**config.mk**
```make
export PLATFORM = ihp-sg13g2
export DESIGN_NAME = quadc_sync_ctrl
export DESIGN_NICKNAME = d
export VERILOG_FILES = /design/src/rtl/quadc_ctrl_pkg.sv /design/src/rtl/quadc_sync_period_chk.sv /design/src/rtl/quadc_sync_ctrl.sv
export SDC_FILE = /design/constraint.sdc
export NUM_CORES = 1
export LEC_CHECK = 0
export BUFFER_PORTS_ARGS = -buffer_cell sg13g2_buf_2
export CORE_UTILIZATION = 45
export DETAILED_ROUTE_END_ITERATION = 16
export GPL_ROUTABILITY_DRIVEN = 0
export GPL_TIMING_DRIVEN = 1
export PLACE_DENSITY = 0.66
export SLEW_MARGIN = 20
export SYNTH_ARGS = -nofsm -noshare
export SYNTH_HDL_FRONTEND = slang
export SYNTH_SLANG_ARGS = --single-unit
```
**constraint.sdc**
```tcl
create_clock -name user_clk -period 1.75 [get_ports user_clk]
set_input_delay 0.2625 -clock user_clk [delete_from_list [all_inputs] [get_ports user_clk]]
set_output_delay 0.2625 -clock user_clk [all_outputs]
set_load 0.03 [all_outputs]
```
**src/rtl/quadc_ctrl_pkg.sv**
```systemverilog
// Shared definitions for the quad-ADC sync bring-up controller:
// the state encoding, its width, and counter-sizing helpers.
package quadc_ctrl_pkg;

   localparam int STATE_W = 3;

   localparam logic [STATE_W-1:0] ST_IDLE      = 3'd0;
   localparam logic [STATE_W-1:0] ST_DCM_RST   = 3'd1;
   localparam logic [STATE_W-1:0] ST_WAIT_LOCK = 3'd2;
   localparam logic [STATE_W-1:0] ST_IF_RST    = 3'd3;
   localparam logic [STATE_W-1:0] ST_WAIT_SYNC = 3'd4;
   localparam logic [STATE_W-1:0] ST_RUN       = 3'd5;
   localparam logic [STATE_W-1:0] ST_FAIL      = 3'd6;

   // Largest of three cycle-count parameters.
   function automatic int max3(input int a, input int b, input int c);
      int m;
      m = (a > b) ? a : b;
      return (m > c) ? m : c;
   endfunction

   // Bits needed to hold values 0..max_val (at least one bit).
   function automatic int cnt_width(input int max_val);
      return (max_val < 1) ? 1 : $clog2(max_val + 1);
   endfunction

endpackage

```
**src/rtl/quadc_sync_period_chk.sv**
```systemverilog
// Sync period checker: rising-edge detection on a registered copy of sync,
// a cycles-since-edge counter, and a one-cycle error pulse when an edge
// arrives off-period or the expected edge is overdue by one cycle.
// i_active keeps the counter alive (WAIT_SYNC and RUN); i_check enables
// error reporting and free counting (RUN only).
module quadc_sync_period_chk #(
   parameter int PERIOD_W = 32
) (
   input  logic                i_clk,
   input  logic                i_rst_n,
   input  logic                i_sync,
   input  logic [PERIOD_W-1:0] i_sync_period,
   input  logic                i_active,
   input  logic                i_check,
   output logic                o_sync_edge,
   output logic                o_period_err
);

   logic                r_sync_d;
   logic [PERIOD_W:0]   r_cnt;
   logic [PERIOD_W:0]   w_period_ext;
   logic                w_chk_en;
   logic                w_overrun;

   // One extra bit so sync_period+1 never wraps.
   assign w_period_ext = {1'b0, i_sync_period};
   assign o_sync_edge  = i_sync & ~r_sync_d;
   assign w_chk_en     = i_check && (i_sync_period != '0);
   assign w_overrun    = (r_cnt == (w_period_ext + (PERIOD_W+1)'(1)));
   // An edge is judged on its arrival count; otherwise only the overdue point errors.
   assign o_period_err = w_chk_en && (o_sync_edge ? (r_cnt != w_period_ext) : w_overrun);

   // Registered copy of sync for edge detection (a held-high sync is one edge).
   always_ff @(posedge i_clk or negedge i_rst_n) begin
      if (!i_rst_n) r_sync_d <= 1'b0;
      else          r_sync_d <= i_sync;
   end

   // Cycles since the last edge or reload; edges and overruns restart at 1.
   always_ff @(posedge i_clk or negedge i_rst_n) begin
      if (!i_rst_n)                           r_cnt <= '0;
      else if (!i_active)                     r_cnt <= '0;
      else if (o_sync_edge || (w_chk_en && w_overrun)) r_cnt <= (PERIOD_W+1)'(1);
      else if (i_check)                       r_cnt <= r_cnt + (PERIOD_W+1)'(1);
   end

endmodule

```
**src/rtl/quadc_sync_ctrl.sv**
```systemverilog
// Quad-ADC interface bring-up controller: pulses the DCM reset, waits for
// lock, pulses the interface reset, waits for the first sync edge and then
// supervises lock (and optionally the sync period) while running.
// Optional feature macro: QUADC_SYNC_CHECK_EN enables sync-period checking.
module quadc_sync_ctrl
   import quadc_ctrl_pkg::*;
#(
   parameter int DCM_RST_CYCLES = 16,
   parameter int IF_RST_CYCLES  = 8,
   parameter int LOCK_TIMEOUT   = 65535,
   parameter int PERIOD_W       = 32,
   parameter int ERR_W          = 16
) (
   input  logic                user_clk,
   input  logic                reset_n,
   input  logic                start,
   input  logic                valid,
   input  logic                sync,
   input  logic [PERIOD_W-1:0] sync_period,
   output logic                dcm_reset,
   output logic                adc_reset,
   output logic                running,
   output logic                timeout,
   output logic [ERR_W-1:0]    err_count,
   output logic [STATE_W-1:0]  state
);

   // One shared phase counter sized for the longest timed phase.
   localparam int CNT_W = cnt_width(max3(DCM_RST_CYCLES, IF_RST_CYCLES, LOCK_TIMEOUT));
   localparam logic [CNT_W-1:0] DCM_LAST  = CNT_W'(DCM_RST_CYCLES - 1);
   localparam logic [CNT_W-1:0] IF_LAST   = CNT_W'(IF_RST_CYCLES - 1);
   localparam logic [CNT_W-1:0] LOCK_LAST = CNT_W'(LOCK_TIMEOUT - 1);

   logic [STATE_W-1:0] r_state;
   logic [STATE_W-1:0] w_state_nxt;
   logic [CNT_W-1:0]   r_cnt;
   logic [CNT_W-1:0]   w_cnt_nxt;
   logic               w_timeout_set;
   logic               r_running;
   logic               r_timeout;
   logic [ERR_W-1:0]   r_err;
   logic               w_sync_edge;
   logic               w_period_err;
   logic               w_err_event;

`ifdef QUADC_SYNC_CHECK_EN
   logic w_sync_active;
   logic w_sync_check;

   assign w_sync_active = (r_state == ST_WAIT_SYNC) || (r_state == ST_RUN);
   assign w_sync_check  = (r_state == ST_RUN);

   quadc_sync_period_chk #(
      .PERIOD_W (PERIOD_W)
   ) u_period_chk (
      .i_clk         (user_clk),
      .i_rst_n       (reset_n),
      .i_sync        (sync),
      .i_sync_period (sync_period),
      .i_active      (w_sync_active),
      .i_check       (w_sync_check),
      .o_sync_edge   (w_sync_edge),
      .o_period_err  (w_period_err)
   );
`else
   logic r_sync_d;
   logic w_unused_period;

   // Registered copy of sync; only the first-edge detection needs it here.
   always_ff @(posedge user_clk or negedge reset_n) begin
      if (!reset_n) r_sync_d <= 1'b0;
      else          r_sync_d <= sync;
   end

   assign w_sync_edge     = sync & ~r_sync_d;
   assign w_period_err    = 1'b0;
   assign w_unused_period = ^sync_period;
`endif

   // Next-state and phase-counter logic; start restarts from any state.
   always_comb begin
      w_state_nxt   = r_state;
      w_cnt_nxt     = r_cnt;
      w_timeout_set = 1'b0;
      if (start) begin
         w_state_nxt = ST_DCM_RST;
         w_cnt_nxt   = '0;
      end else begin
         case (r_state)
            ST_IDLE: begin
            end
            ST_DCM_RST: begin
               if (r_cnt == DCM_LAST) begin
                  w_state_nxt = ST_WAIT_LOCK;
                  w_cnt_nxt   = '0;
               end else begin
                  w_cnt_nxt = r_cnt + 1'b1;
               end
            end
            ST_WAIT_LOCK: begin
               if (valid) begin
                  w_state_nxt = ST_IF_RST;
                  w_cnt_nxt   = '0;
               end else if (LOCK_TIMEOUT != 0) begin
                  // A zero timeout waits for lock indefinitely.
                  if (r_cnt == LOCK_LAST) begin
                     w_state_nxt   = ST_FAIL;
                     w_cnt_nxt     = '0;
                     w_timeout_set = 1'b1;
                  end else begin
                     w_cnt_nxt = r_cnt + 1'b1;
                  end
               end
            end
            ST_IF_RST: begin
               if (r_cnt == IF_LAST) begin
                  w_state_nxt = ST_WAIT_SYNC;
                  w_cnt_nxt   = '0;
               end else begin
                  w_cnt_nxt = r_cnt + 1'b1;
               end
            end
            ST_WAIT_SYNC: begin
               if (w_sync_edge) w_state_nxt = ST_RUN;
            end
            ST_RUN: begin
               // Lock loss triggers an automatic re-lock.
               if (!valid) begin
                  w_state_nxt = ST_DCM_RST;
                  w_cnt_nxt   = '0;
               end
            end
            ST_FAIL: begin
            end
            default: begin
               w_state_nxt = ST_IDLE;
               w_cnt_nxt   = '0;
            end
         endcase
      end
   end

   // State and phase counter registers.
   always_ff @(posedge user_clk or negedge reset_n) begin
      if (!reset_n) begin
         r_state <= ST_IDLE;
         r_cnt   <= '0;
      end else begin
         r_state <= w_state_nxt;
         r_cnt   <= w_cnt_nxt;
      end
   end

   // running lags the state by one cycle on both entry to and exit from RUN.
   always_ff @(posedge user_clk or negedge reset_n) begin
      if (!reset_n) r_running <= 1'b0;
      else          r_running <= (r_state == ST_RUN);
   end

   // Sticky lock-timeout flag, cleared only by start.
   always_ff @(posedge user_clk or negedge reset_n) begin
      if (!reset_n)           r_timeout <= 1'b0;
      else if (start)         r_timeout <= 1'b0;
      else if (w_timeout_set) r_timeout <= 1'b1;
   end

   // Coincident lock loss and period error count as a single event.
   assign w_err_event = (r_state == ST_RUN) && (!valid || w_period_err);

   // Saturating error counter, cleared by start.
   always_ff @(posedge user_clk or negedge reset_n) begin
      if (!reset_n)                         r_err <= '0;
      else if (start)                       r_err <= '0;
      else if (w_err_event && (r_err != '1)) r_err <= r_err + 1'b1;
   end

   assign state     = r_state;
   assign dcm_reset = (r_state == ST_DCM_RST);
   assign adc_reset = (r_state == ST_IF_RST);
   assign running   = r_running;
   assign timeout   = r_timeout;
   assign err_count = r_err;

endmodule

```
==> flow_results.org, run 1 <==
** Outcome
- The run finished with clean final reports.

** Critical path
- Worst r2r path cells :: 6
- The largest single stage delay on the critical path is 0.38 ns.
- The worst setup path is of the reg2reg kind.
- Cell Chain, Critical Path :: nor2b_1 > nand4_1 > nor4_1 > nand3_1 > xor2_1 > nor2_1
- The worst setup path is captured at a flip-flop.
- Arr. time, crit path :: between 1.5 and 2 ns
- In this design, the largest share of critical-path delay is due to simple AND/OR/NAND/NOR gates.
- For flop-to-flop paths, the worst setup slack is between 0.2 and 0.25 ns.
- Reg2Reg Launch Point :: state[2]
- Endpoint of the lowest-slack register-to-register path :: err_count[10]
- The largest individual stage delay along the critical path comes from the cell sg13g2_nor4_1.
- Number of buffers and inverters on the critical path :: 0
- Data required, critical path :: ~1.9 ns
- Worst Setup Start Kind :: flip-flop
- In this run the worst path has a maximum fanout of 6.

** Min path
- Path category of the worst min-delay check :: in2reg
- The worst hold path begins at sync.
- Worst hold path endpoint :: r_sync_d
- Number of instances on the worst hold path :: 1

** Place
- Cell count after placement :: 272
- Before CTS, the worst setup slack after placement is 0.2478 ns.
- In this run the cell area measured after placement is ~0.0041 mm2.
- During placement, the flow inserted port buffers numbering 27.
- Total half-perimeter wirelength after legalization and detailed placement :: 4.939 mm

** Clock tree
- The clock passes through at most 2 buffers.
- The number of clock buffers added by TritonCTS is 9.
- The tree is rooted in a sg13g2_buf_4.
- The clock drives 38 sinks.
- Buffers added to address setup during post-CTS repair amount to 0.
- TritonCTS built the clock tree.
- In this run, post-CTS repair resized a total of 0 instances.
- The clock reaches the later pin of the worst-skew pair after between 0.2 and 0.25 ns.
- Post-CTS Hold Buffers :: 0
- Clock input transition at the sequential cells of the worst setup and hold paths :: ~0.04 ns
- The clock tree synthesis step divided the H-tree into 3 levels.

** Drt
- The routed design uses ~3.1 mm of Metal3 wire.
- For this block, wires on Metal2 add up to between 3 and 4 mm.
- Top routing layer in use :: Metal4
- Wires add up to approximately 6.4 mm.
- Sum of Metal4 wire segment lengths after detailed routing :: a little under 90 um
- Using the TritonRoute via totals, the vias-per-cell ratio works out to slightly above 6.
- DRT Pass-1 Iters :: 4
- For this run, design rule violations remaining after detail routing come to 0.
- Routed vias :: 1,731
- Once detail routing completed, the nets flagged for antenna violations numbered 0.
- Mean routed wirelength per cell :: 22.62 um
- The detailed router finished its first iteration with 81 violations.

** Layout
- The layout has approximately 460 filler cells.
- Number of inserted diodes :: 0
- Non-filler cells in the finished layout :: ~280
- After routing the design area is approximately 0.0042 mm2.
- # nets final :: 320
- Compared with the post-synthesis result, the final layout area differs by 11.29%.
- Share of final-layout standard cells stronger than drive strength 1 :: 0.1449

** Yosys
- In this run the mean area of a mapped cell was approximately 16 um2.
- In the post-synthesis netlist, the cell with the most instances is sg13g2_dfrbpq_1.
- Portion of the post-synthesis area used by sequential elements :: 0.4909
- Post-Synthesis Net Count :: between 200 and 300
- Post-synthesis cell count :: approximately 240
- In the synthesized netlist, the cells that appear most often are 38 x sg13g2_dfrbpq_1, 35 x sg13g2_nor2_1, 25 x sg13g2_nand2_1.
- Main area contributors after synthesis :: sg13g2_dfrbpq_1 49%, sg13g2_nor2_1 6.7%, sg13g2_xor2_1 6.5%, sg13g2_nand2_1 4.8%, sg13g2_nand3_1 3.3%
- Of all cell types, the one taking the most synthesized area is sg13g2_dfrbpq_1.
- Count of cell types in the netlist :: 29
- Cell area after synthesis :: between 0.003 and 0.004 mm2
- The most used flip-flop cell after synthesis is sg13g2_dfrbpq_1.
- For this run, the number of Yosys warnings is 1.
- Of the post-synthesis cell area, the dominant cell type holds 0.4909.
- The synthesized design contains 38 register bits.

** Job
- Across the run, the number of max-cap violations was 0.

** Pwr
- For this design the ratio of total power to cell area is about 470 mW/mm2.
- Leakage power total :: between 200 and 250 nW
- Largest vdd supply drop :: between 3000 and 4000 uV

** STA
- The count of endpoints failing hold in the final timing report came to 0.
- Post-route clock skew :: about 0.0044 ns
- Achievable clock frequency :: between 0.6 and 0.7 GHz
- Counting I/O delays and the setup requirement, the final critical path takes 1.501 ns.
- Post-route setup TNS :: 0 ns
- The max-fanout violation count was 0.
- Setup Viol. Count Final :: 0
- After layout, the worst setup slack is roughly 0.25 ns.
- For the pin with the worst max-slew slack, the measured transition is around 0.43 ns.
- Period utilization :: 0.8575
- RSZ-0062 raised after global routing :: no
- Hold timing on the final database bottoms out at a slack of 0.1303 ns.
- Final slew viol count :: 0
- Headroom to the max-slew limit came out at 0.8301.

** Floorplanning
- Placement Rows :: 23
- Core outline area :: slightly below 0.008 mm2
- The floorplan step set the die height to roughly 130 um.
- Total Die Area :: approximately 0.016 mm2
- In this run the horizontal extent of the chip is about 130 um.
- 60 I/O pins were placed.
- Initial core utilization :: 0.4783
- For this floorplan the total number of well-tap instances is 0.

** Global route
- Total global-route track usage :: 0.06029
- Entering global routing, the biggest net connects 9 pins.
- The first global-routing pass estimated about 11 mm of wire.
- The number of global-route vias before repair is approximately 1,800.
- Summed over all layers, the global routing overflow is 0.
- Antenna violations before repair :: 0
[worst max path at each step]
stage	from	to	depth (start not counted)
2_1_floorplan	err_count[8]	err_count[14]	6
3_3_place_gp	r_cnt[5]	r_cnt[2]	7
3_5_place_dp	state[2]	err_count[10]	6
4_1_cts	state[2]	err_count[10]	6
5_1_grt	state[2]	err_count[10]	6
6_report	state[2]	err_count[10]	6
[stage by stage]
step           utilization  total power, mW
5_1_grt             0.5323            2.086
2_1_floorplan            -            1.509
3_5_place_dp        0.5144            1.614
6_report            0.5323            1.992
4_1_cts             0.5323            2.004
3_3_place_gp        0.5144            1.611
[layout by cell type (no fill, tap or decap), drive strengths merged]
| master | instances |
|---|---|
| nand2b | 4 |
| or4 | 2 |
| a21o | 4 |
| and4 | 3 |
| mux2 | 3 |
| a21oi | 14 |
| a22oi | 3 |
| or2 | 3 |
| nor2b | 6 |
| nor3 | 5 |
| and2 | 4 |
| nand3b | 2 |
| buf | 51 |
| dfrbpq | 38 |
| nand2 | 25 |
| xnor2 | 5 |
| and3 | 3 |
| nor4 | 7 |
| nand3 | 14 |
| xor2 | 17 |
| nor2 | 35 |
| o21ai | 13 |
| inv | 12 |
| nand4 | 10 |
[flip-flops by register name, summed over array words and instances (netlist names)]
| register | count |
|---|---|
| state | 3 |
| r_sync_d | 1 |
| running | 1 |
| err_count | 16 |
| timeout | 1 |
| r_cnt | 16 |
[cells by family after synthesis]
group	count (synthesis)	share of synthesized area
AND/OR/NAND/NOR	123	0.2885
flip-flops	38	0.4909
AO/OA/AOI/OAI	34	0.08945
XOR/XNOR	22	0.08421
buffers and inverters	17	0.03254
multiplexers	3	0.01435
[worst register-to-register path: cells and delay by family (launching register included)]
family | cells | stage delay [ns]
xor gates and xnor gates | 1 | 0.12
DFF | 1 | 0.23
and+or+nand+nor | 5 | 1.02
[per-layer routing]
| layer | up-vias | track usage |
|---|---|---|
| Metal4 | 0 | 0 |
| Metal3 | 27 | 0.09987 |
| Metal1 | 939 | - |
| Metal2 | 765 | 0.1466 |
| Metal5 | - | 0 |
[layout make-up]
class | count | area (um2) | area share
clock buffer | 9 | 130.6 | 0.03095
inverter | 10 | 54.43 | 0.01290
timing repair buffer | 42 | 355.6 | 0.08426
multi-input combinational | 182 | 1807 | 0.4282
sequential | 38 | 1862 | 0.4411
clock inverter | 2 | 10.89 | 0.002580
[power by group]
group          total [mW]  switching [mW]  internal (mW)
registers            1.27          0.0365           1.23
logic               0.333           0.220          0.113
clock network       0.392           0.200          0.192
No activity file was read; power rests on OpenSTA's default activity.
==> inputs of run 2 (changes only) <==
--- a/config.mk
+++ b/config.mk
@@ -6,11 +6,13 @@
 export NUM_CORES = 1
 export LEC_CHECK = 0
 export BUFFER_PORTS_ARGS = -buffer_cell sg13g2_buf_2
-export CORE_UTILIZATION = 45
+export CELL_PAD_IN_SITES_DETAIL_PLACEMENT = 1
+export CELL_PAD_IN_SITES_GLOBAL_PLACEMENT = 2
+export CORE_UTILIZATION = 34
 export DETAILED_ROUTE_END_ITERATION = 16
 export GPL_ROUTABILITY_DRIVEN = 0
 export GPL_TIMING_DRIVEN = 1
-export PLACE_DENSITY = 0.66
+export PLACE_DENSITY = 0.77
 export SLEW_MARGIN = 20
 export SYNTH_ARGS = -nofsm -noshare
 export SYNTH_HDL_FRONTEND = slang
==> flow_results.org, run 2 (synthesis gave the netlist of run 1 again) <==
** Outcome
- The run finished with clean final reports.

** Place
- Timing analysis after detailed placement gives a worst setup slack of around 0.23 ns.
- Port buffering added 27 buffers.
- After legalization and detailed placement, the total HPWL measured 5.350 mm.
- Placed Area :: 0.004102 mm2

** Layout
- # nets final :: 323
- At the end of the flow the core is filled with cells to 0.3956.
- In the final layout, the share of cells above drive strength 1 is 0.1469.
- In the layout the commonest cells are 38 x sg13g2_dfrbpq_1, 35 x sg13g2_nor2_1, 29 x sg13g2_buf_2.
- Number of inserted diodes :: 0
- Most common library cell in the layout ignoring fill and taps :: sg13g2_dfrbpq_1
- Synth-to-layout area growth :: 11.91%
- Post-layout instance area :: between 0.004 and 0.005 mm2

** Critical path
- For the worst setup path, the data required time is ~1.9 ns.
- Arr. time, crit path :: around 1.7 ns
- The worst setup path is launched from a flip-flop.
- The critical path in this run is classified as reg2reg.
- Crit path max fanout :: 8
- In this run the worst setup path begins at r_cnt[5].
- Reg2Reg Launch Point :: r_cnt[5]
- The worst setup path is captured at a flip-flop.

** STA
- The count of endpoints failing hold in the final timing report was 0.
- In the finished design, the share of the clock period the worst path needs comes to 0.8830.
- Hold timing on the final database bottoms out at a slack of 0.1277 ns.
- At the pin with the least slew margin, the transition time is about 0.33 ns.
- The count of final max-slew check failures was 0.
- Measured against its own limit, the worst slew margin works out to 0.8696.
- Post-route minimum period :: roughly 1.5 ns
- Across the routed clock network, the largest skew measured is approximately 0.0085 ns.
- Setup repair after global routing left no endpoint under its margin.
- The max-fanout violation count came to 0.
- Setup violations remaining at the end of the flow were counted as 0.
- Achievable clock frequency :: ~0.65 GHz
- In the final timing run, aggregate negative setup slack is 0 ns.
- The worst path meets setup with 0.2048 ns of slack.

** Pwr
- IR analysis of the VDD net gives a maximum drop of 4401 uV.
- For this design the ratio of total power to cell area is around 470 mW/mm2.
- The analysis attributes to cell leakage a power of between 300 and 400 nW.

** Min path
- The tightest min-delay check is of the in2reg type.
- Worst hold path startpoint :: sync

** Floorplanning
- The die covers 0.01977 mm2.
- The flow inserted 0 tap cells.
- For this configuration, the core starts out at a cell density of 0.3535.
- From bottom edge to top edge, the die measures ~140 um.
- The floorplan step set the die width to 140.6 um.
- After floorplanning, the core was sized to cover around 0.011 mm2.
- The floorplan has 27 rows.
- In this run the count of I/O pins placed on the die edge is 60.

** Global route
- Wire length of the first global-routing pass :: roughly 12 mm
- The initial antenna violation count is 0.
- In the global route stage, overall resource usage came out at 0.05342.
- Via count of the first global-routing pass :: roughly 1,900
- Metal4 Use GR :: 0
- In the global route stage, Metal3 resource usage came out at 0.08639.
- Entering global routing, the biggest net connects 9 pins.
- In this run the most used layer during global routing was Metal2.
- Metal2 Usage GRT :: 0.1326
- Overflow after GRT :: 0

** Drt
- Total wirelength of the detailed-routed design :: 7.009 mm
- DRT Pass-1 Iters :: 4
- Detailed-route DRC error count :: 0
- After detailed routing, the number of vias per cell comes to 6.112.
- Dividing the detail-routed wire length by the instance count gives about 25 um.
- In this run the remaining antenna-violating nets after routing total 0.
- The routed layout has approximately 1,700 vias.
- Number of DRC violations after detailed-routing iteration 0 :: between 80 and 90

** Job
- Across the run, the number of max-cap violations was 0.

** Clock tree
- Post-CTS Hold Buffers :: 0
- The number of setup buffers added after CTS is 0.
- Counting along the longest clock path gives a buffer depth of 2.
- TritonCTS built the clock tree.
- The later pin in the worst-skew pair is clocked with a latency of approximately 0.24 ns.
- CTS H-tree depth :: 3
- Clock input transition at the sequential cells of the worst setup and hold paths :: roughly 0.04 ns
- After clock tree synthesis, the repair step resized 0 gates.
- Clock tree synthesis selected as its root buffer the cell sg13g2_buf_4.
- The clock net in this run drives a total of 38 sinks.
- In this run, CTS created clock tree buffers numbering 9.
[run 2: changes by cell type in the layout (fill, tap and decap cells not counted)]
cell / delta
sg13g2_buf_2: +1
sg13g2_buf_1: +2
[run 2: final cells by class]
type / count / area [um2]
inverter: 10 / 54.43
clock buffer: 9 / 130.6
clock inverter: 2 / 10.89
multi-input combinational: 182 / 1807
fill: 773 / 6485
timing repair buffer: 45 / 379.2
sequential: 38 / 1862
[run 2: critical path, cell delays in order, from the launching register on]
cell and delay, ns:
sg13g2_dfrbpq_1 0.23, sg13g2_and3_2 0.19, sg13g2_nand4_1 0.19, sg13g2_o21ai_1 0.13
sg13g2_buf_1 0.18, sg13g2_nand4_1 0.26, sg13g2_nor3_1 0.16, sg13g2_o21ai_1 0.07
[run 2: stage by stage]
stage / instances / total power [mW]
floorplan: 237 / 1.509
global placement: 275 / 1.623
detailed placement: 275 / 1.627
CTS: 286 / 2.024
global route: 286 / 2.103
finish: 286 / 2.005
[run 2: per-layer routing]
metal	share of wire	vias up	routed length, um
Metal5	0	-	0
Metal4	0.0016	0	11
Metal3	0.46	8	3227
Metal2	0.54	793	3771
Metal1	-	947	-
[run 2: final timing paths]
path | end | slack (ns) | cells after the start
min | r_sync_d | 0.13 | 1
max in group asynchronous | err_count[14] | 1.01 | 3
max reg2reg | state[0] | 0.20 | 7
min reg2reg | timeout | 0.30 | 2
min in group asynchronous | r_cnt[5] | 0.28 | 1
max | state[0] | 0.20 | 7
[run 2: power breakdown]
group / internal (mW) / total [mW] / switching [mW]
clock: 0.192 / 0.398 / 0.206
sequential: 1.23 / 1.27 / 0.0369
combinational: 0.115 / 0.340 / 0.225
==> inputs of run 3 (changes only) <==
--- a/config.mk
+++ b/config.mk
@@ -13,6 +13,7 @@
 export GPL_ROUTABILITY_DRIVEN = 0
 export GPL_TIMING_DRIVEN = 1
 export PLACE_DENSITY = 0.77
+export RECOVER_POWER = 50
 export SLEW_MARGIN = 20
 export SYNTH_ARGS = -nofsm -noshare
 export SYNTH_HDL_FRONTEND = slang
==> flow_results.org, run 3 (synthesis gave the netlist of run 1 again) <==
** Layout
- With fillers left out, the area of the finished cells amounts to roughly 0.0042 mm2.
- Number of inserted diodes :: 0
- Synth-to-layout area growth :: 11.34%
- Fillers :: ~800
- Most used cells in the layout excluding fill and tap cells :: 38 x sg13g2_dfrbpq_1, 35 x sg13g2_nor2_1, 28 x sg13g2_buf_1
- # nets final :: ~320
- Leaving out fill and tap cells, the most frequent cell in the layout is sg13g2_dfrbpq_1.
- Of the cells placed in the final design, the portion with a size suffix greater than 1 is 0.1049.
- Utilization after layout :: 0.3935

** Clock tree
- Setup fix buffers added after clock tree synthesis :: 0
- Number of sinks handled by clock tree synthesis :: 38
- The H-tree generated during clock tree synthesis spans 3 levels.
- Clock-pin slew was measured on the worst setup and hold paths at around 0.04 ns.
- Number of buffers between clock root and the deepest sink :: 2
- Clock network latency to the later pin of the worst-skew pair :: ~0.24 ns
- Post-CTS Hold Buffers :: 0
- Number of resized instances in the post-cts repair step :: 0
- CTS buffer count :: 9
- CTS tree :: built
- Library cell used as clock root buffer :: sg13g2_buf_4

** Place
- Minimum setup slack after placement :: about 0.23 ns
- Total half-perimeter wirelength after legalization and detailed placement :: between 5 and 6 mm
- In this run the cell area measured after placement is between 0.004 and 0.005 mm2.
- Number of input and output port buffers inserted :: 27

** Pwr
- For this design the ratio of total power to cell area is 474.4 mW/mm2.
- The worst-case IR drop observed on VDD is around 4400 uV.
- The analysis attributes to cell leakage a power of between 300 and 400 nW.

** STA
- Setup violations remaining at the end of the flow were counted as 0.
- Post-route minimum period :: about 1.5 ns
- The max-fanout violation count was 0.
- The count of final max-slew check failures is 0.
- The clock arrives with 0.008225 ns of skew.
- Post-route setup TNS :: 0 ns
- Period utilization :: 0.8834
- RSZ-0062 raised after global routing :: no
- At the pin with the least slew margin, the transition time is approximately 0.33 ns.
- Worst hold slack :: between 0.1 and 0.15 ns
- Number of hold violations in the final report :: 0
- Achievable clock frequency :: around 0.65 GHz
- Setup slack closes at 0.2040 ns.
- Measured against its own limit, the worst slew margin works out to 0.8689.

** Critical path
- Worst Setup Start Kind :: flip-flop
- Maximum cell stage delay along the critical path :: between 0.2 and 0.3 ns
- Critical path class :: reg2reg
- The largest individual stage delay along the critical path comes from the cell sg13g2_nand4_1.
- Data required, critical path :: 1.86 ns
- Crit path max fanout :: 8
- Arr. time, crit path :: ~1.7 ns
- STA classifies the critical path endpoint as a flip-flop.
- Cell Chain, Critical Path :: and3_2 > nand4_1 > o21ai_1 > buf_1 > nand4_1 > nor3_1 > o21ai_1

** Floorplanning
- Die width :: 140.6 um
- The region available for standard cell placement spans between 0.01 and 0.015 mm2.
- Total Die Area :: slightly below 0.02 mm2
- The die is roughly 140 um tall.
- Placement Rows :: 27
- During I/O placement, the number of pins put on the boundary was 60.
- Tapcells inserted :: 0
- Initial core utilization :: 0.3535

** Global route
- The first global-routing pass estimated 11.88 mm of wire.
- Antenna violations before repair :: 0
- Global routing finished with a remaining overflow of 0.
- Across every metal layer, demand over resource in global routing totals 0.05342.
- Maximum number of pins on one net before global-route repair :: 9
- The number of global-route vias before repair was just under 2,000.

** Drt
- Antenna-violating nets left :: 0
- The final layout contains routed wiring with a total length of roughly 7.0 mm.
- Number of DRC violations after detailed-routing iteration 0 :: 78
- In the routed design, unresolved DRC markers number 0.
- The pre-antenna-repair detailed-routing pass consisted of 4 iterations.
- Mean routed wirelength per cell :: between 20 and 25 um
- Dividing the detail-routed via count by the number of cells gives approximately 6.1.
- Routed vias :: ~1,800

** Outcome
- The run finished with clean final reports.

** Job
- The tool flagged a number of max-cap violations equal to 0.

** Min path
- Path category of the worst min-delay check :: in2reg
-- run 3: cell types whose count changed in the layout (fill, tap and decap cells not counted) --
cell,previous run,this run
sg13g2_buf_2,29,17
sg13g2_buf_1,16,28
-- run 3: through the flow --
stage | total power [mW] | instances
after detailed placement | 1.627 | 275
after CTS | 2.024 | 286
after global placement | 1.623 | 275
after floorplan | 1.509 | 237
final | 2.003 | 286
after global routing | 2.102 | 286
-- run 3: final timing paths --
kind,startpoint,endpoint,slack (ns),depth (start not counted)
worst max-delay path,r_cnt[5],state[0],0.20,7
worst min-delay path,sync,r_sync_d,0.13,1
worst max register to register,r_cnt[5],state[0],0.20,7
worst min register to register,timeout,timeout,0.30,2
max in group asynchronous,reset_n,err_count[14],0.85,3
min in group asynchronous,reset_n,r_cnt[5],0.38,1
-- run 3: metal layers --
metal,wire [um],part of all wire,GRT usage
Metal5,0,0,0
Metal4,19,0.0027,0
Metal3,3239,0.46,0.08639
Metal2,3754,0.54,0.1326
-- run 3: final cells by class --
cell class / count / area, um2 / area share
timing repair buffer: 45 / 357.4 / 0.08466
multi-input combinational: 182 / 1807 / 0.4280
sequential: 38 / 1862 / 0.4409
inverter: 10 / 54.43 / 0.01289
clock inverter: 2 / 10.89 / 0.002578
clock buffer: 9 / 130.6 / 0.03094
-- run 3: report_power, final --
group	switching, mW	total [mW]	internal [mW]
Clock	0.206	0.398	0.192
Combinational	0.225	0.338	0.114
Sequential	0.0368	1.27	1.23
Total	0.467	2.00	1.54
-- run 3: critical path, delay by kind of cell (launching register included) --
family	cells	cell delay, ns
DFF	1	0.23
and+or+nand+nor	4	0.80
buffers and inverters	1	0.18
AOI/OAI and AO/OA	2	0.20
